[config.mk]
export PLATFORM = ihp-sg13g2
export DESIGN_NAME = serial_subtractor_flat
export DESIGN_NICKNAME = d
export VERILOG_FILES = /design/src/rtl/serial_subtractor_if.sv /design/src/rtl/serial_subtractor.sv /design/src/flat_wrapper.sv
export SDC_FILE = /design/constraint.sdc
export NUM_CORES = 1
export LEC_CHECK = 0
export BUFFER_PORTS_ARGS = -buffer_cell sg13g2_buf_2
export CAP_MARGIN = 10
export CORE_AREA = 30 30 100 117
export DETAILED_ROUTE_END_ITERATION = 12
export DIE_AREA = 0 0 130 147
export PLACE_DENSITY = 0.95
export SLEW_MARGIN = 15
export SYNTH_ARGS = -nofsm -noshare
export SYNTH_HDL_FRONTEND = slang
export SYNTH_SLANG_ARGS = --single-unit
[constraint.sdc]
create_clock -name clk -period 2.3 [get_ports clk]
set_clock_uncertainty 0.1 [all_clocks]
set_input_delay 0.115 -clock clk [delete_from_list [all_inputs] [get_ports clk]]
set_output_delay 0.115 -clock clk [all_outputs]
set_load 0.01 [all_outputs]
[src/rtl/serial_subtractor_if.sv]
`default_nettype none
// ============================================================================
// Module      : serial_subtractor_if
// Description : Request/result bundle for the bit-serial subtractor.
//               master : start, a, b, bin out; busy, done, diff, bout in
//               slave  : the mirror image, used by the subtractor itself
// Revision    : 1.0 - initial release
// ============================================================================
interface serial_subtractor_if #(
  parameter int WIDTH = 8
);
  logic             start;
  logic [WIDTH-1:0] a;
  logic [WIDTH-1:0] b;
  logic             bin;
  logic             busy;
  logic             done;
  logic [WIDTH-1:0] diff;
  logic             bout;

  modport master (
    output start, a, b, bin,
    input  busy, done, diff, bout
  );

  modport slave (
    input  start, a, b, bin,
    output busy, done, diff, bout
  );
endinterface
`default_nettype wire

[src/rtl/serial_subtractor.sv]
`default_nettype none
// ============================================================================
// Module      : serial_subtractor
// Description : Bit-serial diff = a - b - bin, LSB first, one bit per clock
//               through a single full-subtractor cell with a borrow flop.
//               Ports : clk  - rising-edge clock
//                       rst  - synchronous active-high reset
//                       bus  - slave side of serial_subtractor_if
//                              (start/a/b/bin in, busy/done/diff/bout out)
//               Result appears WIDTH edges after the accepting edge, with a
//               one-cycle done pulse; diff/bout hold until the next result.
// Revision    : 1.0 - initial release
// ============================================================================
module serial_subtractor #(
  parameter int WIDTH = 8
) (
  input  logic                clk,
  input  logic                rst,
  serial_subtractor_if.slave  bus
);

  localparam int            CW   = $clog2(WIDTH + 1);
  localparam logic [CW-1:0] LAST = CW'(WIDTH - 1);

  typedef enum logic [1:0] {
    IDLE  = 2'd0,
    SHIFT = 2'd1,
    DONE  = 2'd2
  } state_t;

  state_t           state_q, state_d;
  logic [WIDTH-1:0] sa_q, sa_d;
  logic [WIDTH-1:0] sb_q, sb_d;
  logic [WIDTH-1:0] sr_q, sr_d;
  logic [CW-1:0]    cnt_q, cnt_d;
  logic             borrow_q, borrow_d;
  logic             busy_q, busy_d;
  logic             done_q, done_d;
  logic [WIDTH-1:0] diff_q, diff_d;
  logic             bout_q, bout_d;

  // Full-subtractor bit cell on the current LSBs and the running borrow.
  logic             cell_ai, cell_bi, cell_ci;
  logic             cell_diff, cell_borrow;
  logic [WIDTH-1:0] sr_shift;

  assign cell_ai     = sa_q[0];
  assign cell_bi     = sb_q[0];
  assign cell_ci     = borrow_q;
  assign cell_diff   = cell_ai ^ cell_bi ^ cell_ci;
  assign cell_borrow = (~cell_ai & cell_bi) | (~(cell_ai ^ cell_bi) & cell_ci);

  // Result register fills from the MSB end so the last bit lands on top.
  generate
    if (WIDTH > 1) begin : g_sr_wide
      assign sr_shift = {cell_diff, sr_q[WIDTH-1:1]};
    end else begin : g_sr_single
      assign sr_shift = cell_diff;
    end
  endgenerate

  always_comb begin
    state_d  = state_q;
    sa_d     = sa_q;
    sb_d     = sb_q;
    sr_d     = sr_q;
    cnt_d    = cnt_q;
    borrow_d = borrow_q;
    diff_d   = diff_q;
    bout_d   = bout_q;

    case (state_q)
      IDLE: begin
        if (bus.start) begin
          sa_d     = bus.a;
          sb_d     = bus.b;
          borrow_d = bus.bin;
          cnt_d    = '0;
          state_d  = SHIFT;
        end
      end
      SHIFT: begin
        sa_d     = sa_q >> 1;
        sb_d     = sb_q >> 1;
        sr_d     = sr_shift;
        borrow_d = cell_borrow;
        cnt_d    = cnt_q + CW'(1);
        if (cnt_q == LAST) begin
          // Publish the fully assembled word together with the final borrow.
          diff_d  = sr_shift;
          bout_d  = cell_borrow;
          state_d = DONE;
        end
      end
      DONE: begin
        state_d = IDLE;
      end
      default: begin
        state_d = IDLE;
      end
    endcase

    // Status outputs are registered copies of the next state.
    busy_d = (state_d == SHIFT);
    done_d = (state_d == DONE);
  end

  always_ff @(posedge clk) begin
    if (rst) begin
      state_q  <= IDLE;
      sa_q     <= '0;
      sb_q     <= '0;
      sr_q     <= '0;
      cnt_q    <= '0;
      borrow_q <= 1'b0;
      busy_q   <= 1'b0;
      done_q   <= 1'b0;
      diff_q   <= '0;
      bout_q   <= 1'b0;
    end else begin
      state_q  <= state_d;
      sa_q     <= sa_d;
      sb_q     <= sb_d;
      sr_q     <= sr_d;
      cnt_q    <= cnt_d;
      borrow_q <= borrow_d;
      busy_q   <= busy_d;
      done_q   <= done_d;
      diff_q   <= diff_d;
      bout_q   <= bout_d;
    end
  end

  assign bus.busy = busy_q;
  assign bus.done = done_q;
  assign bus.diff = diff_q;
  assign bus.bout = bout_q;

endmodule
`default_nettype wire

[src/flat_wrapper.sv]
// flat-port wrapper written by rule: the top's interface ports become plain ports
module serial_subtractor_flat 
#(
  parameter int WIDTH = 8
)
  (clk, rst, bus_start, bus_a, bus_b, bus_bin, bus_busy, bus_done, bus_diff, bus_bout);
  serial_subtractor_if #(.WIDTH(WIDTH)) bus_i ();
  input  logic clk;
  input  logic rst;
  input wire logic [$bits(bus_i.start)-1:0] bus_start;
  input wire logic [$bits(bus_i.a)-1:0] bus_a;
  input wire logic [$bits(bus_i.b)-1:0] bus_b;
  input wire logic [$bits(bus_i.bin)-1:0] bus_bin;
  output wire logic [$bits(bus_i.busy)-1:0] bus_busy;
  output wire logic [$bits(bus_i.done)-1:0] bus_done;
  output wire logic [$bits(bus_i.diff)-1:0] bus_diff;
  output wire logic [$bits(bus_i.bout)-1:0] bus_bout;
  assign bus_i.start = bus_start;
  assign bus_i.a = bus_a;
  assign bus_i.b = bus_b;
  assign bus_i.bin = bus_bin;
  assign bus_busy = bus_i.busy;
  assign bus_done = bus_i.done;
  assign bus_diff = bus_i.diff;
  assign bus_bout = bus_i.bout;
  serial_subtractor #(.WIDTH(WIDTH)) u_core (.clk(clk), .rst(rst), .bus(bus_i));
endmodule
# [Yosys cells after proc, flatten, opt, wreduce, memory -nomap -nowiden]
# Cells that the tools add are included.
[totals] regBits=42 out_inout_bits=11
[op_classes] n_addsub=1 n_eq_ne=5 n_mux=11 bitwise=7 reduce_logical=4
[op_table] op="$pmux W8 S2" count=2
[op_table] op="$mux W8" count=2
[op_table] op="$pmux W4 S2" count=1
[op_table] op="$add A4 B1 Y4 const B" count=1
[op_table] op="$eq A2 B1 Y1 const B" count=2
[op_table] op="$eq A4 B3 Y1 const B" count=1
[op_table] op="$mux W2" count=2
[op_table] op="$mux W4" count=1
[op_table] op="$pmux W2 S2" count=1
[op_table] op="$reduce_and A2 Y1" count=2
[op_table] op="$and A1 B1 Y1" count=2
[op_table] op="$eq A2 B2 Y1 const B" count=1
[op_table] op="$logic_not A2 Y1" count=1
[op_table] op="$ne A2 B2 Y1 const B" count=1
[op_table] op="$not A1 Y1" count=2
[op_table] op="$pmux W1 S2" count=1
[op_table] op="$reduce_bool A2 Y1" count=1
[op_table] op="$xor A1 B1 Y1" count=2
[op_table] op="$mux W1" count=1
[op_table] op="$or A1 B1 Y1" count=1

# [Longest topological paths before layout]
# Gate-level depths: netlist of the first run.
[depth] depth_word=5 mapped_depth=6

# [Worst setup path before layout of the first run]
# No wires, ideal clock.
[synth_path] path_kind="register -> register" from="register u_core.state_q[1]" to="register u_core.sb_q[1]" setup_ns=0.126 t_arrival_ns=0.782 path_slack_ns=1.292 path_stages_with_launch=7 cell_sequence="dfrbpq_1 > nand2b_2 > buf_8 > buf_4 > mux2_1 > nor2_1 > nor3_1"
[synth_via] elab_chain_len=3
[synth_rtl] item="start: declaration" line="serial_subtractor.sv:31" source="state_t state_q, state_d;"
[synth_rtl] item="start signal: assignment" line="serial_subtractor.sv:121" source="state_q <= state_d;"
[synth_rtl] item="$eq A2 B1 Y1 / $logic_not A2 Y1 (equally long branches)" line="serial_subtractor.sv:72" source="case (state_q)"
[synth_rtl] item="$reduce_bool A2 Y1 (no line) / $ne A2 B2 Y1 (equally long branches)"
[synth_rtl] item="$reduce_and A2 Y1 (no line)"
[synth_rtl] item="end signal: assignment" line="serial_subtractor.sv:112" source="sb_q <= '0;"
[synth_rtl] item="end signal: assignment" line="serial_subtractor.sv:123" source="sb_q <= sb_d;"
[synth_rtl] item="end: declaration" line="serial_subtractor.sv:33" source="logic [WIDTH-1:0] sb_q, sb_d;"
# Parallel ways exist; a longest one is shown, timed or not.
# A chain may end at the register's enable or synchronous reset.

==> metrics, run 1 <==
outcome finished, final reports clean; Total Die Area 0.0191 sq mm; gr usage total 0.0468; Hold Crit Class input port to register; area leader, netlist dfrbpq_1; clock buffer depth 2; CP peak stage delay 0.37 ns; Pleak 125 nW; Num Clock Sinks 39; Layout fillers 267; global route overflow 0; DP Area 0.00391 sq mm; Worst setup SP type register; family with the most delay on the worst path buffers and inverters; synth warn 1; Final nets 302; final setup margin 0.588 ns; iteration-0 DRC count of the detailed router 127; vias in the first global route 1544; Cells after DPL 266; CORE AREA 0.00579 sq mm; vias 1509; # port buffers 30; Finished Layout Cells 281; VDD IR max 3.56 mV; library cells used by synthesis 24; final setup fails 0; Num CTS Buffers 9; pre-CTS setup slack 0.963 ns; Worst Path Max Fanout 8; net switching power 0.219 mW; wire per inst 22.4 microns; Clk pwr share 0.215; Die Span X 130 microns; FF-to-FF setup slack 0.59 ns; commonest non-fill, non-tap cells in the layout 39 x dfrbpq_1, 39 x tiehi, 36 x nor2_1, 32 x nand2_1, 30 x buf_2; # diodes 0; Synth area leaders dfrbpq_1 56%, nor2_1 7.7%, mux2_1 7.5%; Rel. slew slack 0.893; Post-Syn Area 0.00339 sq mm; CP endpoint kind register; Switching Share 0.161; clk root buf buf_4; sequential share of the synthesized area 0.563; Synth top area share 0.563; CTS hold repair buffers 4; initial antenna violation count 0; Critical Path RT 2.31 ns; total power 1.36 mW; unrepaired setup endpoints after global routing false; Reg clk slew, reported paths 0.04 ns; Detail Route Antenna Nets 0; power share of the combinational group 0.078; post_cts resized 0; first-pass GRT wire length 9890 microns; post-route setup TNS 0 ns; DRT Pass-1 Iters 4; Slew Limit Fails 0; tapcells inserted 0; die height 147 microns; synthesis-stage register bit count 39; max-fanout violation count 0; initial core utilization 0.587; CTS tree built; Reg power frac 0.707; Tmin final 1.71 ns; WHS 0.0764 ns; P per Cell Area 330 mW/mm^2; Tcrit/Tclk final 0.744; Setup Buffers After CTS 0; H-tree depth 3; critical path arrival 1.72 ns; Detailed Place HPWL 4810 microns; Area Overhead vs Synth 21.7%; Worst path most repeated cell buf_1; fin util 0.714; # rows 22; Fmax achieved 584 MHz; worst skew pair latency 0.22 ns; Int Power 1.14 mW; critical path class register to register; Final Hold Fails 0; CP Buf/Inv Count 4; Syn Inst Count 196; IO Count 31; GPL Wtd Cong 0.510; crit-path cells inv_1, a21o_1, buf_1, buf_1, a22oi_1, nor2_1, dlygate4sd3_1; Worst path slowest cell dlygate4sd3_1; via/cell ratio 5.37; largest net degree at the start of global routing 9; maximum capacitance violations 0; drt total wl 6290 microns; fin area 0.00413 sq mm; layout cell share with drive strength beyond 1 0.149; worst-margin pin slew 0.269 ns; Avg Cell Area, Syn 17.3 sq um; number of remaining DRC errors 0
## registers in the layout, indices dropped and copies added (netlist names)
name             flops
u_core.sa_q          8
u_core.bus.bout      1
u_core.sr_q          7
u_core.sb_q          8
u_core.bus.diff      8
u_core.borrow_q      1
u_core.cnt_q         4
u_core.bus.busy      1
u_core.state_q       1
## cell type report
type	count	area, sq um	area share
inverters	3	16.3	0.00395
tie cells	39	283	0.0685
multi-input cells	140	1320	0.320
clock inverters	1	5.44	0.00132
clock buffers	9	131	0.0316
flip-flops and latches	39	1910	0.462
repair buffers	50	463	0.112
## cells in the mapped netlist, drive strengths merged
library cell / n
xnor2: 2
and2: 1
tiehi: 1
nor2b: 1
a21oi: 23
nand2b: 1
nor3: 19
nand2: 32
dfrbpq: 39
nand4: 1
or3: 1
buf: 13
a22oi: 3
a21o: 1
nor2: 36
nand3: 1
inv: 3
mux2: 14
o21ai: 3
nand3b: 1
## per-layer routing
metal | global-route usage | up-vias | wire length (microns) | share of wire
Metal5 | 0 | - | 0 | 0
Metal4 | 0.000718 | 0 | 214 | 0.034
Metal3 | 0.0623 | 37 | 2440 | 0.39
Metal2 | 0.134 | 656 | 3640 | 0.58
Metal1 | - | 816 | - | -
## power by group through the flow
stage / sequential (mW) / clock [mW] / combinational (mW)
final: 0.963 / 0.293 / 0.106
after global routing: 0.964 / 0.319 / 0.118
after CTS: 0.963 / 0.297 / 0.103
after detailed placement: 0.973 / 0 / 0.0975
after global placement: 0.972 / 0 / 0.0938
after floorplan: 0.969 / 0 / 0.0752
## worst paths after layout
check | cells past startpoint | startpoint | to
setup / recovery | 7 | u_core.bus.busy | u_core.sa_q[7]
hold / removal | 4 | bus_b[6] | u_core.sb_q[6]
setup reg to reg | 7 | u_core.bus.busy | u_core.sa_q[7]
hold reg to reg | 2 | u_core.bus.diff[7] | u_core.bus.diff[7]
## worst reg2reg max path, stage delays in order, from the launching register on
cell	delay, ns
dfrbpq_1	0.22
inv_1	0.08
a21o_1	0.22
buf_1	0.22
buf_1	0.20
a22oi_1	0.11
nor2_1	0.07
dlygate4sd3_1	0.37
## cell families after synthesis
logic type             synth area share
XOR/XNOR                        0.00855
flip-flops                        0.563
multiplexers                     0.0748
other                           0.00214
AND/OR/NAND/NOR                   0.223
AO/OA/AOI/OAI                    0.0828
buffers and inverters            0.0454
Power figures use the tool's default switching activity.
==> run 2: changes to the inputs <==
--- a/config.mk
+++ b/config.mk
@@ -5,12 +5,13 @@
 export SDC_FILE = /design/constraint.sdc
 export NUM_CORES = 1
 export LEC_CHECK = 0
+export ABC_AREA = 1
 export BUFFER_PORTS_ARGS = -buffer_cell sg13g2_buf_2
 export CAP_MARGIN = 10
-export CORE_AREA = 30 30 100 117
+export CORE_AREA = 30 30 102 120
 export DETAILED_ROUTE_END_ITERATION = 12
-export DIE_AREA = 0 0 130 147
-export PLACE_DENSITY = 0.95
+export DIE_AREA = 0 0 132 150
+export PLACE_DENSITY = 0.9
 export SLEW_MARGIN = 15
 export SYNTH_ARGS = -nofsm -noshare
 export SYNTH_HDL_FRONTEND = slang
==> constraint.sdc (replaced) <==
create_clock -name clk -period 1.72 [get_ports clk]
set_clock_uncertainty 0.1 [all_clocks]
set_input_delay 0.086 -clock clk [delete_from_list [all_inputs] [get_ports clk]]
set_output_delay 0.086 -clock clk [all_outputs]
set_load 0.01 [all_outputs]
==> metrics, run 2 <==
Slew Limit Fails 0; DRT Pass-1 Iters 4; vias 1654; Fmax achieved 731 MHz; initial core utilization 0.542; die height 150 microns; Setup Buffers After CTS 0; pre-CTS setup slack 0.382 ns; Worst path most repeated cell buf_1; Final nets 341; # diodes 0; Num Clock Sinks 39; first-pass GRT wire length 10400 microns; fin area 0.00439 sq mm; Detail Route Antenna Nets 0; drt total wl 6330 microns; critical path class register to register; IO Count 31; number of remaining DRC errors 0; # rows 23; layout cell share with drive strength beyond 1 0.147; Hold Crit Class input port to register; Synth area leaders dfrbpq_1 57%, a21oi_1 11%, nand2_1 8.2%; via/cell ratio 5.17; max-fanout violation count 0; final setup fails 0; crit-path cells inv_2, nor2_2, buf_2, buf_1, buf_1, nand3_1, nand2_1, nor2_1; Reg clk slew, reported paths 0.04 ns; area leader, netlist dfrbpq_1; Critical Path RT 1.73 ns; sequential share of the synthesized area 0.566; CTS tree built; Tcrit/Tclk final 0.796; VDD IR max 6.54 mV; library cells used by synthesis 19; commonest non-fill, non-tap cells in the layout 40 x a21oi_1, 39 x dfrbpq_1, 39 x tiehi, 38 x nand2_1, 31 x buf_2; worst skew pair latency 0.22 ns; Worst Path Max Fanout 8; WHS 0.0616 ns; Avg Cell Area, Syn 15.5 sq um; Worst path slowest cell dfrbpq_1; post_cts resized 0; DP Area 0.00397 sq mm; vias in the first global route 1690; H-tree depth 3; Tmin final 1.37 ns; CP endpoint kind register; FF-to-FF setup slack 0.35 ns; maximum capacitance violations 0; dominant synthesized flop cell dfrbpq_1; P per Cell Area 421 mW/mm^2; CTS hold repair buffers 17; wire per inst 19.8 microns; post-route setup TNS 0 ns; outcome finished, final reports clean; initial antenna violation count 0; Total Die Area 0.0198 sq mm; tapcells inserted 0; global route overflow 0; most common cell after layout, fill and taps aside a21oi_1; CP Buf/Inv Count 4; CP peak stage delay 0.20 ns; unrepaired setup endpoints after global routing false; gr usage total 0.0477; # port buffers 30; total power 1.85 mW; final setup margin 0.352 ns; worst-margin pin slew 0.202 ns; Final Hold Fails 0; Area Overhead vs Synth 30.1%; largest net degree at the start of global routing 9; Detailed Place HPWL 4990 microns; family with the most delay on the worst path buffers and inverters; synth warn 1; CORE AREA 0.00622 sq mm; Synth top area share 0.566; Post-Syn Area 0.00337 sq mm; Pleak 138 nW; clock buffer depth 2; Post-synth top cells 40 x a21oi_1, 39 x dfrbpq_1, 38 x nand2_1; Worst setup SP type register; iteration-0 DRC count of the detailed router 63; synthesis-stage register bit count 39; clk root buf buf_4; Rel. slew slack 0.919; most numerous cell in the Yosys netlist a21oi_1; Num CTS Buffers 9; GPL Wtd Cong 0.505; critical path arrival 1.38 ns; Die Span X 132 microns; Syn Inst Count 217
-- run 2: final timing paths --
check	from	end	cells after the start
max reg2reg	u_core.bus.busy	u_core.bus.diff[4]	8
min	bus_bin	u_core.borrow_q	5
max	u_core.bus.busy	u_core.bus.diff[4]	8
min reg2reg	u_core.cnt_q[2]	u_core.cnt_q[2]	2
-- run 2: logic make-up after synthesis --
logic type / synth area share
xor gates and xnor gates: 0.00861
other: 0.00215
AOI/OAI and AO/OA: 0.171
buffers and inverters: 0.0533
DFF: 0.566
and+or+nand+nor: 0.198
-- run 2: tightest hold or removal path, cell delays in order --
cell	delay, ns
buf_2	0.06
nand3_1	0.05
nand2_1	0.06
nor2_1	0.06
nor2_1	0.04
-- run 2: final cells by class --
cell class	count	area, sq um
Clock buffer	9	131
Clock inverter	1	5.44
Fill cell	305	1830
Inverter	17	99.8
Multi-Input combinational cell	150	1280
Sequential cell	39	1910
Tie cell	39	283
Timing Repair Buffer	65	682
-- run 2: where the power goes --
| part | total [mW] | switching (mW) | internal (mW) |
|---|---|---|---|
| clock | 0.388 | 0.195 | 0.193 |
| sequential | 1.30 | 0.0186 | 1.28 |
| combinational | 0.158 | 0.0897 | 0.0684 |
-- run 2: layer usage --
layer	GRT usage	up-vias	wire (microns)
Metal1	-	912	-
Metal2	0.124	718	3360
Metal3	0.0736	24	2820
Metal4	0	0	144
Metal5	0	-	0
-- run 2: stage by stage --
| step | utilization | instances |
|---|---|---|
| after global routing | 0.706 | 320 |
| after detailed placement | 0.639 | 293 |
| after global placement | 0.639 | 293 |
| after floorplan | - | 255 |
| final | 0.706 | 320 |
| after CTS | 0.706 | 320 |
==> run 3: changes to the inputs <==
--- a/config.mk
+++ b/config.mk
@@ -8,10 +8,10 @@
 export ABC_AREA = 1
 export BUFFER_PORTS_ARGS = -buffer_cell sg13g2_buf_2
 export CAP_MARGIN = 10
-export CORE_AREA = 30 30 102 120
+export CORE_AREA = 30 30 106 124
 export DETAILED_ROUTE_END_ITERATION = 12
-export DIE_AREA = 0 0 132 150
-export PLACE_DENSITY = 0.9
+export DIE_AREA = 0 0 136 154
+export PLACE_DENSITY = 0.87
 export SLEW_MARGIN = 15
 export SYNTH_ARGS = -nofsm -noshare
 export SYNTH_HDL_FRONTEND = slang
==> constraint.sdc (replaced) <==
create_clock -name clk -period 1.2 [get_ports clk]
set_clock_uncertainty 0.1 [all_clocks]
set_input_delay 0.06 -clock clk [delete_from_list [all_inputs] [get_ports clk]]
set_output_delay 0.06 -clock clk [all_outputs]
set_load 0.01 [all_outputs]
==> metrics, run 3 (same netlist as run 2, synthesis figures left out) <==
Tcrit/Tclk final 0.937; final setup margin 0.0760 ns; Reg clk slew, reported paths 0.04 ns; vias 1694; pre-CTS setup slack 0.0325 ns; critical path class register to register; Num Clock Sinks 39; unrepaired setup endpoints after global routing false; VDD IR max 4.61 mV; gr usage total 0.0444; maximum capacitance violations 0; R2R Path Start u_core.bus.busy; crit path from u_core.bus.busy; initial core utilization 0.493; clk root buf buf_4; crit-path cells inv_2, nor2_2, nor2_2, buf_1, a21oi_1, a21oi_1; Final nets 343; Die Span X 136 microns; Area Overhead vs Synth 30.7%; Rel. slew slack 0.920; clock buffer depth 2; P per Cell Area 601 mW/mm^2; initial antenna violation count 0; drt total wl 6440 microns; Slew Limit Fails 0; CP peak stage delay 0.22 ns; max-fanout violation count 0; Metal3 wire len 2790 microns; DRT Pass-1 Iters 4; # diodes 0; WL Metal2 3540 microns; fin area 0.00441 sq mm; Worst Path Max Fanout 8; WL Metal4 108 microns; commonest non-fill, non-tap cells in the layout 40 x a21oi_1, 39 x dfrbpq_1, 39 x tiehi, 38 x nand2_1, 35 x buf_2; # rows 24; worst skew pair latency 0.23 ns; largest net degree at the start of global routing 9; die height 154 microns; most common cell after layout, fill and taps aside a21oi_1; Critical Path RT 1.20 ns; tapcells inserted 0; H-tree depth 3; Worst path slowest cell dfrbpq_1; outcome finished, final reports clean; CTS tree built; Fmax achieved 890 MHz; Cells after DPL 295; Num CTS Buffers 9; layout cell share with drive strength beyond 1 0.158; CP Buf/Inv Count 2; wire per inst 20.0 microns; Pleak 174 nW; Final Hold Fails 0; total power 2.65 mW; CORE AREA 0.00684 sq mm; DP Area 0.00399 sq mm; worst-margin pin slew 0.200 ns; vias in the first global route 1684; GPL Wtd Cong 0.503; CP endpoint kind register; Total Die Area 0.0209 sq mm; Detail Route Antenna Nets 0; final setup fails 0; hold_sp bus_bin; critical path arrival 1.12 ns; Finished Layout Cells 322; post-route setup TNS 0 ns; Worst setup SP type register; fin util 0.645; Setup Buffers After CTS 0; global route overflow 0; Hold Crit Class input port to register; family with the most delay on the worst path simple AND/OR/NAND/NOR gates; via/cell ratio 5.26; WHS 0.00682 ns; first-pass GRT wire length 10300 microns; Detailed Place HPWL 5080 microns; IO Count 31; iteration-0 DRC count of the detailed router 79; Tmin final 1.12 ns; # port buffers 30; number of remaining DRC errors 0
## run 3: area by class of cell
class                      count  area [sq um]
fill                         356          2430
tie                           39           283
clock buffer                   9           131
clock inverter                 1          5.44
sequential                    39          1910
multi-input combinational    150          1280
inverter                      17          99.8
timing repair buffer          67           704
## run 3: worst min-delay path: cells and delay by family
kind	cells	cell delay (ns)
AND/OR/NAND/NOR	4	0.18
buffers and inverters	1	0.06
## run 3: timing repair
action,CTS,global route
endpoints found under the hold margin,18,0
resized for setup,0,3
endpoints found under the setup margin,0,17
hold buffers,17,0
## run 3: worst paths after layout
path	to	slack, ns	cells after the start
worst min-delay path	u_core.borrow_q	0.007	5
worst max register to register	u_core.sb_q[1]	0.08	6
worst max-delay path	u_core.sb_q[1]	0.08	6
worst min register to register	u_core.sa_q[0]	0.20	2
## run 3: power by group
part	switching [mW]	internal, mW
clock network	0.284	0.277
registers	0.0269	1.84
logic	0.127	0.100
total	0.438	2.21
## run 3: metal layers
metal,vias to the layer above,share of wire,track usage
Metal1,918,-,-
Metal2,743,0.55,0.112
Metal3,33,0.43,0.0696
Metal4,0,0.017,0
Metal5,-,0,0
